## src/rtl/mem_access_sequencer.sv

```systemverilog
// Word-select sequencer for an 8-word NAND-latch array: one read or write at a time,
// with programmable setup/pulse/hold phases and a single-cycle completion response.
module mem_access_sequencer #(
  parameter int DATA_W    = 4,
  parameter int SETUP_CYC = 1,
  parameter int PULSE_CYC = 2,
  parameter int HOLD_CYC  = 1
) (
  input  logic              clk,
  input  logic              rst,
  input  logic              req_valid,
  output logic              req_ready,
  input  logic              req_write,
  input  logic [2:0]        req_addr,
  input  logic [DATA_W-1:0] req_wdata,
  output logic              rsp_valid,
  output logic [DATA_W-1:0] rsp_rdata,
  output logic              adr0,
  output logic              adr1,
  output logic              adr2,
  output logic              select,
  output logic              wr_en,
  output logic [DATA_W-1:0] wdata,
  input  logic [DATA_W-1:0] rdata
);

  localparam int MAX_SP  = (SETUP_CYC > PULSE_CYC) ? SETUP_CYC : PULSE_CYC;
  localparam int MAX_CYC = (MAX_SP > HOLD_CYC) ? MAX_SP : HOLD_CYC;
  localparam int CNT_W   = $clog2(MAX_CYC + 1);

  if (SETUP_CYC < 1 || PULSE_CYC < 1 || HOLD_CYC < 1) begin : g_bad_param
    $error("mem_access_sequencer: SETUP_CYC, PULSE_CYC and HOLD_CYC must all be >= 1");
  end

  typedef enum logic [1:0] {IDLE, SETUP, PULSE, HOLD} state_e;

  state_e              state_q;
  logic [CNT_W-1:0]    cnt_q;
  logic [2:0]          adr_q;
  logic                select_q;
  logic                wr_en_q;
  logic [DATA_W-1:0]   wdata_q;
  logic                rsp_valid_q;
  logic [DATA_W-1:0]   rsp_rdata_q;

  // Ready is the only combinational output; it must drop in the same cycle rst is raised.
  assign req_ready = (state_q == IDLE) && !rst;

  assign {adr0, adr1, adr2} = adr_q;
  assign select    = select_q;
  assign wr_en     = wr_en_q;
  assign wdata     = wdata_q;
  assign rsp_valid = rsp_valid_q;
  assign rsp_rdata = rsp_rdata_q;

  // NOTE: every flop here uses <= so all branches see the pre-edge values of state and counter.
  always_ff @(posedge clk) begin
    if (rst) begin
      state_q     <= IDLE;
      cnt_q       <= '0;
      adr_q       <= '0;
      select_q    <= 1'b0;
      wr_en_q     <= 1'b0;
      wdata_q     <= '0;
      rsp_valid_q <= 1'b0;
      rsp_rdata_q <= '0;
    end else begin
      rsp_valid_q <= 1'b0;
      case (state_q)
        IDLE: begin
          if (req_valid && req_ready) begin
            state_q <= SETUP;
            cnt_q   <= CNT_W'(SETUP_CYC - 1);
            adr_q   <= req_addr;
            wr_en_q <= req_write;
            wdata_q <= req_wdata;
          end
        end
        SETUP: begin
          if (cnt_q == '0) begin
            state_q  <= PULSE;
            select_q <= 1'b1;
            cnt_q    <= CNT_W'(PULSE_CYC - 1);
          end else begin
            cnt_q <= cnt_q - 1'b1;
          end
        end
        PULSE: begin
          if (cnt_q == '0) begin
            state_q  <= HOLD;
            select_q <= 1'b0;
            cnt_q    <= CNT_W'(HOLD_CYC - 1);
            // wr_en_q still carries the latched request type here.
            if (!wr_en_q) rsp_rdata_q <= rdata;
          end else begin
            cnt_q <= cnt_q - 1'b1;
          end
        end
        HOLD: begin
          if (cnt_q == '0) begin
            state_q     <= IDLE;
            rsp_valid_q <= 1'b1;
            wr_en_q     <= 1'b0;
          end else begin
            cnt_q <= cnt_q - 1'b1;
          end
        end
        default: state_q <= IDLE;
      endcase
    end
  end

endmodule

```

## config.mk

```make
export PLATFORM = asap7
export DESIGN_NAME = mem_access_sequencer
export DESIGN_NICKNAME = d
export VERILOG_FILES = /design/src/rtl/mem_access_sequencer.sv
export SDC_FILE = /design/constraint.sdc
export NUM_CORES = 1
export LEC_CHECK = 0
export BUFFER_PORTS_ARGS = -buffer_cell BUFx3_ASAP7_75t_R
export CAP_MARGIN = 10
export CORE_MARGIN = 0.5
export CORE_UTILIZATION = 54
export CORNER = WC
export CTS_BUF_LIST = BUFx16f_ASAP7_75t_R
export DETAILED_ROUTE_END_ITERATION = 10
export GPL_TIMING_DRIVEN = 0
export HOLD_SLACK_MARGIN = 2.0
export PLACE_DENSITY = 0.84
export SLEW_MARGIN = 25
export SYNTH_ARGS = -nofsm -noshare
export SYNTH_HDL_FRONTEND = slang
export SYNTH_SLANG_ARGS = --single-unit
```

## constraint.sdc

```tcl
# times in ps, capacitances in fF
create_clock -name clk -period 670 [get_ports clk]
set_clock_uncertainty 20 [all_clocks]
set_input_delay 0 -clock clk [delete_from_list [all_inputs] [get_ports clk]]
set_output_delay 0 -clock clk [all_outputs]
set_load 2 [all_outputs]
```

After elaboration in Yosys (flattened, before gate mapping)
Index checks and enable logic that the tools add are counted.
{ "word_totals": {"inputBits": 15, "output_inout_bits": 15, "latchBits": 0, "rom_bits": 0, "memories": 0, "register_bits": 18, "mem_bits_rw": 0, "wordCells": 49} }
{ "op_classes": {"eq_ne": 8, "n_bitwise": 2, "multipliers": 0, "addsub": 1, "n_lt_le_gt_ge": 0, "mux": 16, "div_mod_pow": 0, "n_reduce_logical": 14, "shift": 0} }
{ "op_table": {"columns": ["cell", "n"], "rows": [
  ["$mux W2", 8],
  ["$pmux W2 S4", 2],
  ["$reduce_and A3 Y1", 3],
  ["$ne A2 B2 Y1 const B", 4],
  ["$eq A2 B2 Y1 const B", 2],
  ["$logic_not A2 Y1", 2],
  ["$mux W1", 4],
  ["$pmux W1 S2", 2],
  ["$reduce_and A2 Y1", 2],
  ["$reduce_and A4 Y1", 1],
  ["$reduce_bool A2 Y1", 2],
  ["$eq A2 B1 Y1 const B", 1],
  ["$logic_and A1 B1 Y1", 2],
  ["$ne A2 B1 Y1 const B", 1],
  ["$not A1 Y1", 2],
  ["$reduce_or A2 Y1", 1],
  ["$sub A2 B1 Y2 const B", 1],
  ["$logic_not A1 Y1", 1]
]} }

Logic depth before layout (Yosys ltp)
Gate-level depths: netlist (run 1).
{ "logic_depth": {"word_depth": 5, "mapped_depth": 6} }

Worst setup path after synthesis (run 1)
OpenSTA, ideal clock, no wires.
{ "synth_path": {"path_type": "register to register", "from": "register state_q[0]", "to": "register rsp_rdata_q[0] (netlist: rsp_rdata[0])", "setup_ps": 26.8, "stages_incl_launch_ff": 7, "required_time_ps": 623.2, "slack_ps": 300.3, "period_less_slack_ps": 369.7, "arrival_ps": 322.9, "cell_sequence": "DFFHQNx1 > INVx2 > OR5x1 > BUFx6f > NAND2x1 > OA211x2 > BUFx6f"} }
{ "synth_between": {"elab_chain_cells": 2} }
{ "synth_rtl": {"columns": ["item", "line", "source"], "rows": [
  ["start, declared", "37", "state_e state_q;"],
  ["start signal, assigned", "59", "state_q <= IDLE;"],
  ["start signal, assigned", "72", "state_q <= SETUP;"],
  ["start signal, assigned", "81", "state_q <= PULSE;"],
  ["$eq A2 B2 Y1", "69", "case (state_q)"],
  ["$reduce_and A3 Y1 (no source line)", null, null],
  ["end signal, assigned", "94", "if (!wr_en_q) rsp_rdata_q <= rdata;"],
  ["end, declared", "44", "logic [DATA_W-1:0] rsp_rdata_q;"]
]} }
No other way between the ends.
A chain may end at the register's enable or synchronous reset.

Final worst setup path (run 1)
{ "layout_path": {"from": "register state_q[0]", "to": "register rsp_rdata_q[2] (netlist: rsp_rdata[2])"} }
The elaborated chain is that of the path after synthesis.

==> results of run 1 <==
[metrics by stage]
| step | hold slack [ps] | total power, uW | cell area, sq um | utilization, % |
|---|---|---|---|---|
| 2_1_floorplan | -7.28 | 51.3 | 11.9 | - |
| 3_3_place_gp | 8.27 | 57.7 | 15.4 | 72.0 |
| 3_5_place_dp | 9.32 | 58.0 | 15.4 | 72.0 |
| 4_1_cts | 5.56 | 92.4 | 17.6 | 82.4 |
| 5_1_grt | 7.68 | 94.6 | 17.6 | 82.4 |
| 6_report | 7.32 | 92.2 | 17.6 | 82.4 |
[sequential cells by signal, indices dropped and copies added, names as in the netlist]
signal	cells
cnt_q	2
adr_q	3
wr_en	1
state_q	2
wdata	4
select	1
rsp_valid	1
rsp_rdata	4
[final cells by class]
| type | count | share of cell area [%] |
|---|---|---|
| Sequential cell | 18 | 29.9 |
| Multi-Input combinational cell | 48 | 26.7 |
| Timing Repair Buffer | 45 | 21.0 |
| Buffer | 8 | 5.90 |
| Tap cell | 34 | 5.65 |
| Clock buffer | 3 | 5.48 |
| Inverter | 21 | 5.32 |
[power by group through the flow]
stage	registers (uW)	logic, uW	clock network [uW]
6_report	33.0	26.0	33.1
5_1_grt	33.2	27.1	34.3
4_1_cts	33.0	25.9	33.5
3_5_place_dp	33.5	24.5	0
3_3_place_gp	33.5	24.3	0
2_1_floorplan	33.3	18.0	0
[kinds of logic after synthesis]
kind of cell | synth area share (%)
DFF | 44.1
AOI/OAI and AO/OA | 18.2
and+or+nand+nor | 19.8
buffers and inverters | 16.5
xor gates and xnor gates | 1.35
[worst register-to-register path: stages, from the launching register on]
cell	delay, ps
DFFHQNx1	106
INVx2	37
OR5x1	81
BUFx6f	36
NAND2x1	16
OA211x2	44
BUFx6f	24
[metal layers]
| layer | share of wire [%] | vias to the layer above | wire, microns | global-route usage, % |
|---|---|---|---|---|
| M7 | 0 | - | 0 | 0 |
| M3 | 47 | 62 | 103 | 18.7 |
| M6 | 0 | 0 | 0 | 0 |
| M4 | 9.7 | 19 | 21 | 3.99 |
| M2 | 38 | 457 | 83 | 20.7 |
| M1 | - | 399 | - | - |
| M5 | 4.1 | 0 | 9 | 2.35 |
[what timing repair did]
item | CTS | global route
hold buffers | 17 | 0
hold endpoints to repair | 11 | 0
setup endpoints to repair | 0 | 0
[layout by cell type, fill, tap and decap left out, drive strengths merged, types with 2 or more instances in the layout]
cell     n
AO21    11
AND4     2
OA211    6
DFFHQN  18
NAND2    7
INV     21
AOI21    2
BUF     56
AND2     2
AND3     7
OR3      5
[path summary, 6_finish.rpt]
path,cells after the start,endpoint
worst max register to register,6,rsp_rdata[2]
worst max-delay path,6,rsp_rdata[2]
worst min-delay path,3,rsp_rdata[3]
worst min register to register,1,cnt_q[1]
==> impl_metrics.py, run 1 <==
metrics = {
    "placement": {
        "port_buffers": 28,
        "place_congestion": 0.497,
        "pre_cts_ws_ps": 286,
        "place_inst": 157,
        "dp.final_hpwl_microns": 145,
    },
    "setup_path": {
        "crit_start": "state_q[0]",
        "endpoint_kind": "flip-flop",
        "crit_path_max_fanout": 8,
        "crit_family": "flip-flops",
        "crit_top_cell": "BUFx6f",
        "critPathMaxStageDelay_ps": 106,
        "critPathKind": "flip-flop to flip-flop",
        "path_buf_inv": 3,
        "critPathRequiredTime_ps": 682,
        "crit_chain": "INVx2 > OR5x1 > BUFx6f > NAND2x1 > OA211x2 > BUFx6f",
        "cp-start-kind": "flip-flop",
        "r2r_start": "state_q[0]",
        "critPathSlowestCell": "DFFHQNx1",
        "regToRegSetupSlack_ps": 288,
        "worstPathArrival_ps": 394,
    },
    "drt": {
        "ant_nets": 0,
        "via_per_inst": 5.29,
        "routedWlPerCell_microns": 1.23,
        "drc": 0,
        "drt_pass1_iterations": 2,
        "num_vias": 937,
        "drtIter0Drc": 2,
        "wl_microns": 217,
    },
    "sta": {
        "period_share_pct": 57.0,
        "period_minus_slack_ps": 382,
        "setup_tns_ps": 0,
        "rsz0062_at_grt": "false",
        "setup-violations-final": 0,
        "layout_setup_ws_ps": 288,
        "slew_headroom_pct": 72.2,
        "finalHoldViolations": 0,
        "worstMarginPinSlew_ps": 88.9,
        "report.final.slew_viol_count": 0,
        "timing.fmax_mhz": 2620,
    },
    "clock_tree": {
        "cts.sinks": 18,
        "htree_levels": 1,
        "clkSlewWorstSetupHoldPaths_ps": 13,
        "postCtsSetupRepairBufs": 0,
        "clk_path_buf_depth": 2,
        "clock_latency_ps": 49,
        "cts_made_buffers": 3,
        "root_buffer": "BUFx16f",
        "cts_tree": "built",
        "post_cts_resized": 0,
    },
    "logic_synthesis": {
        "yosysTopAreaCell": "DFFHQNx1",
        "synth_ff_type": "DFFHQNx1",
        "synthTopCellsByArea": "DFFHQNx1, AO21x1, BUFx6f",
        "ys_seq_area_share_pct": 44.1,
        "netlist_area_sq_um": 11.9,
        "yosys_warnings": 1,
        "syn_area_per_cell_sq_um": 0.125,
        "synthCells": 95,
        "post-synth-top-count-cell": "INVx1",
        "syn_nets": 110,
        "synth.distinct_cells": 22,
        "synth-seq-cells": 18,
        "ys_async_sr_fraction_pct": 0,
        "yosysTopAreaCellShare_pct": 44.1,
        "netlist_top_cells_count": "INVx1, DFFHQNx1, AO21x1, AND3x1, NAND2x1",
    },
    "global_route": {
        "grt_max_degree": 11,
        "grt_pass1_vias": 903,
        "grt_use_total_pct": 9.33,
        "overflow": 0,
        "grt_first_pass_wirelength_microns": 354,
    },
    "min_path": {
        "hold_path_class": "input port to flip-flop",
        "min_from": "rdata[3]",
    },
    "power": {
        "p_leak_uw": 0.256,
        "p_seq_share_pct": 35.9,
        "vdd_ir_drop_max_v": 0.00332,
        "switchingPower_uw": 22.0,
        "comb_power_share_pct": 28.2,
        "p_sw_share_pct": 23.9,
        "clkPwrFrac_pct": 35.9,
        "p_int_uw": 69.9,
        "powerDensity_nw_per_um2": 5250,
    },
    "floorplan": {
        "initial_core_util_pct": 55.9,
        "rows": 17,
        "core-area_sq_um": 21.3,
        "die_h_microns": 5.70,
        "dieArea_sq_um": 32.4,
        "ios": 30,
        "fp.dieW_microns": 5.70,
    },
    "layout": {
        "area_growth_pct": 47.4,
        "nNetsFinal": 160,
        "nFillCells": 105,
        "multi_input_area_sq_um": 4.69,
        "drive_above_1_share_pct": 49.0,
        "diodes": 0,
        "register_area_sq_um": 5.25,
        "layout.cells.non_filler": 177,
    },
    "flow_run": {
        "maxCapViolations": 0,
    },
    "status": {
        "status": "finished, final reports clean",
    },
}
No activity file was read; power rests on OpenSTA's default activity.
==> run 2, diff against run 1 <==
CORE_UTILIZATION = 45   (was 54)
PLACE_DENSITY = 0.75   (was 0.84)
clock period = 350 ps   (was 670 ps; I/O delays follow)
==> impl_metrics.py, run 2 (synthesis gave the netlist of run 1 again) <==
metrics = {
    "status": {
        "status": "finished, final reports clean",
    },
    "global_route": {
        "overflow": 0,
        "grt_pass1_vias": 998,
        "grt_first_pass_wirelength_microns": 395,
        "grt_use_total_pct": 8.46,
        "grt_max_degree": 11,
    },
    "floorplan": {
        "fp.dieW_microns": 6.14,
        "dieArea_sq_um": 37.7,
        "core-area_sq_um": 24.7,
        "initial_core_util_pct": 48.3,
        "die_h_microns": 6.14,
        "rows": 18,
        "ios": 30,
    },
    "drt": {
        "via_per_inst": 5.37,
        "wl_m3_microns": 117,
        "wl_m2_microns": 88,
        "routedWlPerCell_microns": 1.24,
        "wl_microns": 236,
        "num_vias": 1020,
        "dr_wl_m4_microns": 24,
        "drc": 0,
        "drt_pass1_iterations": 2,
        "ant_nets": 0,
        "drtIter0Drc": 6,
    },
    "clock_tree": {
        "clkSlewWorstSetupHoldPaths_ps": 14,
        "cts_tree": "built",
        "clock_latency_ps": 49,
        "root_buffer": "BUFx16f",
        "cts.sinks": 18,
        "cts_made_buffers": 3,
        "clk_path_buf_depth": 2,
        "htree_levels": 1,
    },
    "layout": {
        "layout.cells.most_common": "BUFx3",
        "diodes": 0,
        "drive_above_1_share_pct": 53.2,
        "area_growth_pct": 55.1,
        "mostFrequentLayoutCells": "BUFx3, BUFx2, INVx1",
        "nNetsFinal": 170,
    },
    "min_path": {
        "hold_path_class": "input port to flip-flop",
        "min_from": "rdata[0]",
        "hold_end": "rsp_rdata[0]",
        "whs_path_depth": 3,
    },
    "setup_path": {
        "worstPathArrival_ps": 367,
        "worstRegToRegCells": 5,
        "regToRegSetupSlack_ps": 7,
        "critPathKind": "flip-flop to flip-flop",
        "crit_path_max_fanout": 6,
        "r2r_start": "state_q[0]",
        "critPathRequiredTime_ps": 374,
        "cp-start-kind": "flip-flop",
        "crit_family": "compound AO/OA/AOI/OAI gates",
        "crit_chain": "BUFx3 > NAND2x2 > OR3x2 > OA211x2 > OA21x2",
        "endpoint_kind": "flip-flop",
        "critPathSlowestCell": "DFFHQNx1",
        "critPathMaxStageDelay_ps": 91,
        "path_buf_inv": 1,
        "r2r-end": "wr_en",
    },
    "power": {
        "powerDensity_nw_per_um2": 9920,
        "p_leak_uw": 0.268,
        "vdd_ir_drop_max_v": 0.00552,
    },
    "sta": {
        "period_share_pct": 98.0,
        "rsz0062_at_grt": "true",
        "timing.fmax_mhz": 2920,
        "timing.hold.ws_ps": 6.97,
        "setup-violations-final": 0,
        "report.final.slew_viol_count": 0,
        "finalHoldViolations": 0,
        "layout_setup_ws_ps": 7.14,
        "slew_headroom_pct": 77.7,
        "period_minus_slack_ps": 343,
        "worstMarginPinSlew_ps": 71.4,
        "setup_tns_ps": 0,
    },
    "placement": {
        "dp.final_hpwl_microns": 142,
        "pre_cts_ws_ps": -28.9,
        "place_congestion": 0.506,
        "port_buffers": 28,
    },
    "flow_run": {
        "maxCapViolations": 0,
    },
}
-- run 2: changes by cell type in the layout (fill, tap and decap cells not counted) --
cell,change
NAND2x1,-1
INVx2,+1
BUFx3,+1
BUFx2,+9
NAND2x2,+1
-- run 2: metal layers --
layer | vias to the layer above | track usage, % | part of all wire (%)
M5 | 0 | 2.20 | 2.5
M4 | 15 | 2.96 | 10
M1 | 420 | - | -
M3 | 61 | 18.2 | 50
M7 | - | 0 | 0
M6 | 0 | 0 | 0
M2 | 524 | 17.8 | 37
-- run 2: layout make-up --
cell class / count / area (sq um)
Clock inverter: 1 / 0.0583
Multi-Input combinational cell: 48 / 4.75
Buffer: 7 / 0.889
Fill cell: 100 / 6.20
Tap cell: 36 / 1.05
Sequential cell: 18 / 5.25
Clock buffer: 3 / 0.962
Inverter: 21 / 0.933
Timing Repair Buffer: 56 / 4.58
-- run 2: through the flow --
step | area, sq um | power (uW) | utilization (%) | cells
after floorplan | 11.9 | 98.0 | - | 95
after global placement | 15.4 | 111 | 62.5 | 159
after detailed placement | 15.4 | 111 | 62.5 | 159
after CTS | 18.0 | 181 | 72.9 | 184
after global routing | 18.5 | 188 | 74.9 | 190
final | 18.5 | 183 | 74.9 | 190
-- run 2: how the worst max path moves through the flow --
stage                           from      endpoint  slack (ps)  depth (start not counted)
after global placement    state_q[0]  rsp_rdata[1]         -27                          6
after CTS                 state_q[0]  rsp_rdata[2]         0.3                          6
after global routing      state_q[0]         wr_en        -0.4                          5
final                     state_q[0]         wr_en           7                          5
after floorplan           state_q[0]  rsp_rdata[0]         -12                          6
after detailed placement  state_q[0]  rsp_rdata[0]         -29                          6
-- run 2: what timing repair did --
item	in CTS	in global routing
hold endpoints to repair	12	1
gates resized for setup	0	1
pin swaps	0	3
endpoints found under the setup margin	4	5
setup buffers	3	6
hold buffers	18	1
-- run 2: report_power, final --
part / switching (uW) / internal, uW / leakage (uW) / total [uW]
sequential: 3.16 / 59.1 / 0.0482 / 62.4
clock: 18.8 / 46.9 / 0.0219 / 65.7
combinational: 23.6 / 31.4 / 0.198 / 55.2
-- run 2: worst reg2reg max path: cells and delay by family (launching register included) --
kind                   cells  stage delay [ps]
DFF                        1               91
and+or+nand+nor            2               84
AOI/OAI and AO/OA          2              101
buffers and inverters      1               42
==> run 3, diff against run 2 <==
SETUP_SLACK_MARGIN = 40.0   (was not set)
==> impl_metrics.py, run 3 (synthesis gave the netlist of run 1 again) <==
metrics = {
    "status": {
        "status": "finished, final reports clean",
    },
    "floorplan": {
        "core-area_sq_um": 24.7,
        "fp.dieW_microns": 6.14,
        "ios": 30,
        "dieArea_sq_um": 37.7,
        "rows": 18,
        "die_h_microns": 6.14,
        "initial_core_util_pct": 48.3,
    },
    "sta": {
        "slew_headroom_pct": 81.4,
        "worstMarginPinSlew_ps": 59.5,
        "finalHoldViolations": 0,
        "period_share_pct": 97.7,
        "period_minus_slack_ps": 342,
        "timing.fmax_mhz": 2920,
        "report.final.slew_viol_count": 0,
        "layout_setup_ws_ps": 8.01,
        "setup-violations-final": 0,
        "rsz0062_at_grt": "true",
    },
    "placement": {
        "dp.final_hpwl_microns": 141,
        "place_congestion": 0.508,
        "pre_cts_ws_ps": -28.3,
        "port_buffers": 28,
        "postPlaceCellArea_sq_um": 15.4,
        "place_inst": 159,
    },
    "global_route": {
        "grt_max_degree": 11,
        "overflow": 0,
        "grt_pass1_vias": 955,
        "grt_use_total_pct": 8.52,
        "grt_first_pass_wirelength_microns": 396,
    },
    "min_path": {
        "hold_path_class": "input port to flip-flop",
    },
    "setup_path": {
        "crit_path_max_fanout": 8,
        "critPathRequiredTime_ps": 362,
        "endpoint_kind": "flip-flop",
        "cp-start-kind": "flip-flop",
        "critPathKind": "flip-flop to flip-flop",
        "worstPathArrival_ps": 354,
    },
    "drt": {
        "ant_nets": 0,
        "wl_m3_microns": 118,
        "drtIter0Drc": 1,
        "routedWlPerCell_microns": 1.25,
        "drt_pass1_iterations": 2,
        "via_per_inst": 5.32,
        "drc": 0,
        "wl_m2_microns": 89,
        "num_vias": 1027,
        "dr_wl_m4_microns": 29,
        "wl_microns": 242,
    },
    "layout": {
        "layout.cells.most_common": "BUFx3",
        "layout.cells.non_filler": 193,
        "diodes": 0,
        "final_cell_area_sq_um": 18.9,
        "nNetsFinal": 174,
        "drive_above_1_share_pct": 56.1,
        "area_growth_pct": 58.9,
        "mostFrequentLayoutCells": "BUFx3, BUFx2, INVx1",
    },
    "clock_tree": {
        "cts_tree": "built",
        "root_buffer": "BUFx16f",
        "clk_path_buf_depth": 2,
        "cts.sinks": 18,
        "cts_made_buffers": 3,
        "htree_levels": 1,
        "clock_latency_ps": 49,
        "clkSlewWorstSetupHoldPaths_ps": 13,
    },
    "flow_run": {
        "maxCapViolations": 0,
    },
    "power": {
        "powerDensity_nw_per_um2": 9860,
        "p_total_uw": 187,
        "p_leak_uw": 0.279,
        "vdd_ir_drop_max_v": 0.00619,
    },
}
==> run 3: changes by cell type in the layout (fill, tap and decap cells not counted), sizes merged <==
cell / delta
INV: -1
BUF: +4
==> run 3: final timing paths <==
| path | from | endpoint | slack, ps | cells past startpoint |
|---|---|---|---|---|
| worst max-delay path | state_q[1] | rsp_rdata[2] | 8 | 6 |
| worst max register to register | state_q[1] | rsp_rdata[2] | 8 | 6 |
| worst min-delay path | rdata[0] | rsp_rdata[0] | 7 | 3 |
| worst min register to register | cnt_q[1] | cnt_q[1] | 87 | 2 |
==> run 3: metrics by stage <==
| step | hold slack [ps] | utilization (%) | setup TNS [ps] |
|---|---|---|---|
| 5_1_grt | 7.44 | 76.7 | 0 |
| 3_5_place_dp | 9.13 | 62.5 | -104 |
| 3_3_place_gp | 8.70 | 62.5 | -101 |
| 2_1_floorplan | -7.28 | - | -48.9 |
| 4_1_cts | 7.13 | 74.7 | 0 |
| 6_report | 7.46 | 76.7 | 0 |
==> run 3: layout make-up <==
type / instances / area [sq um]
Tap cell: 36 / 1.05
Sequential cell: 18 / 5.25
Clock buffer: 3 / 0.962
Buffer: 8 / 1.04
Multi-Input combinational cell: 48 / 4.87
Timing Repair Buffer: 59 / 4.81
Fill cell: 122 / 5.74
Inverter: 21 / 0.948
==> run 3: where the power goes <==
part / internal [uW] / switching, uW / leakage, uW / total [uW]
logic: 34.9 / 25.3 / 0.209 / 60.5
registers: 59.2 / 3.30 / 0.0482 / 62.5
clock network: 46.3 / 17.3 / 0.0212 / 63.7
==> run 3: worst max-delay path: stages (launching register included) <==
cell,delay (ps)
DFFHQNx1,78
BUFx6f,34
OR5x1,73
BUFx6f,37
NAND2x1,16
OA211x2,43
BUFx6f,24
==> run 3: repair_timing <==
action,4_1_cts,5_1_grt
endpoints found under the hold margin,12,0
setup buffers,10,4
pin swaps,2,5
resized for setup,0,4
hold buffers,17,0
endpoints found under the setup margin,5,13
==> run 3: metal layers <==
| metal | share of wire (%) | vias to the layer above | GRT usage [%] |
|---|---|---|---|
| M1 | - | 427 | - |
| M2 | 37 | 502 | 19.9 |
| M3 | 49 | 84 | 16.7 |
| M4 | 12 | 14 | 3.43 |
| M5 | 1.7 | 0 | 1.83 |
| M6 | 0 | 0 | 0 |
| M7 | 0 | - | 0 |
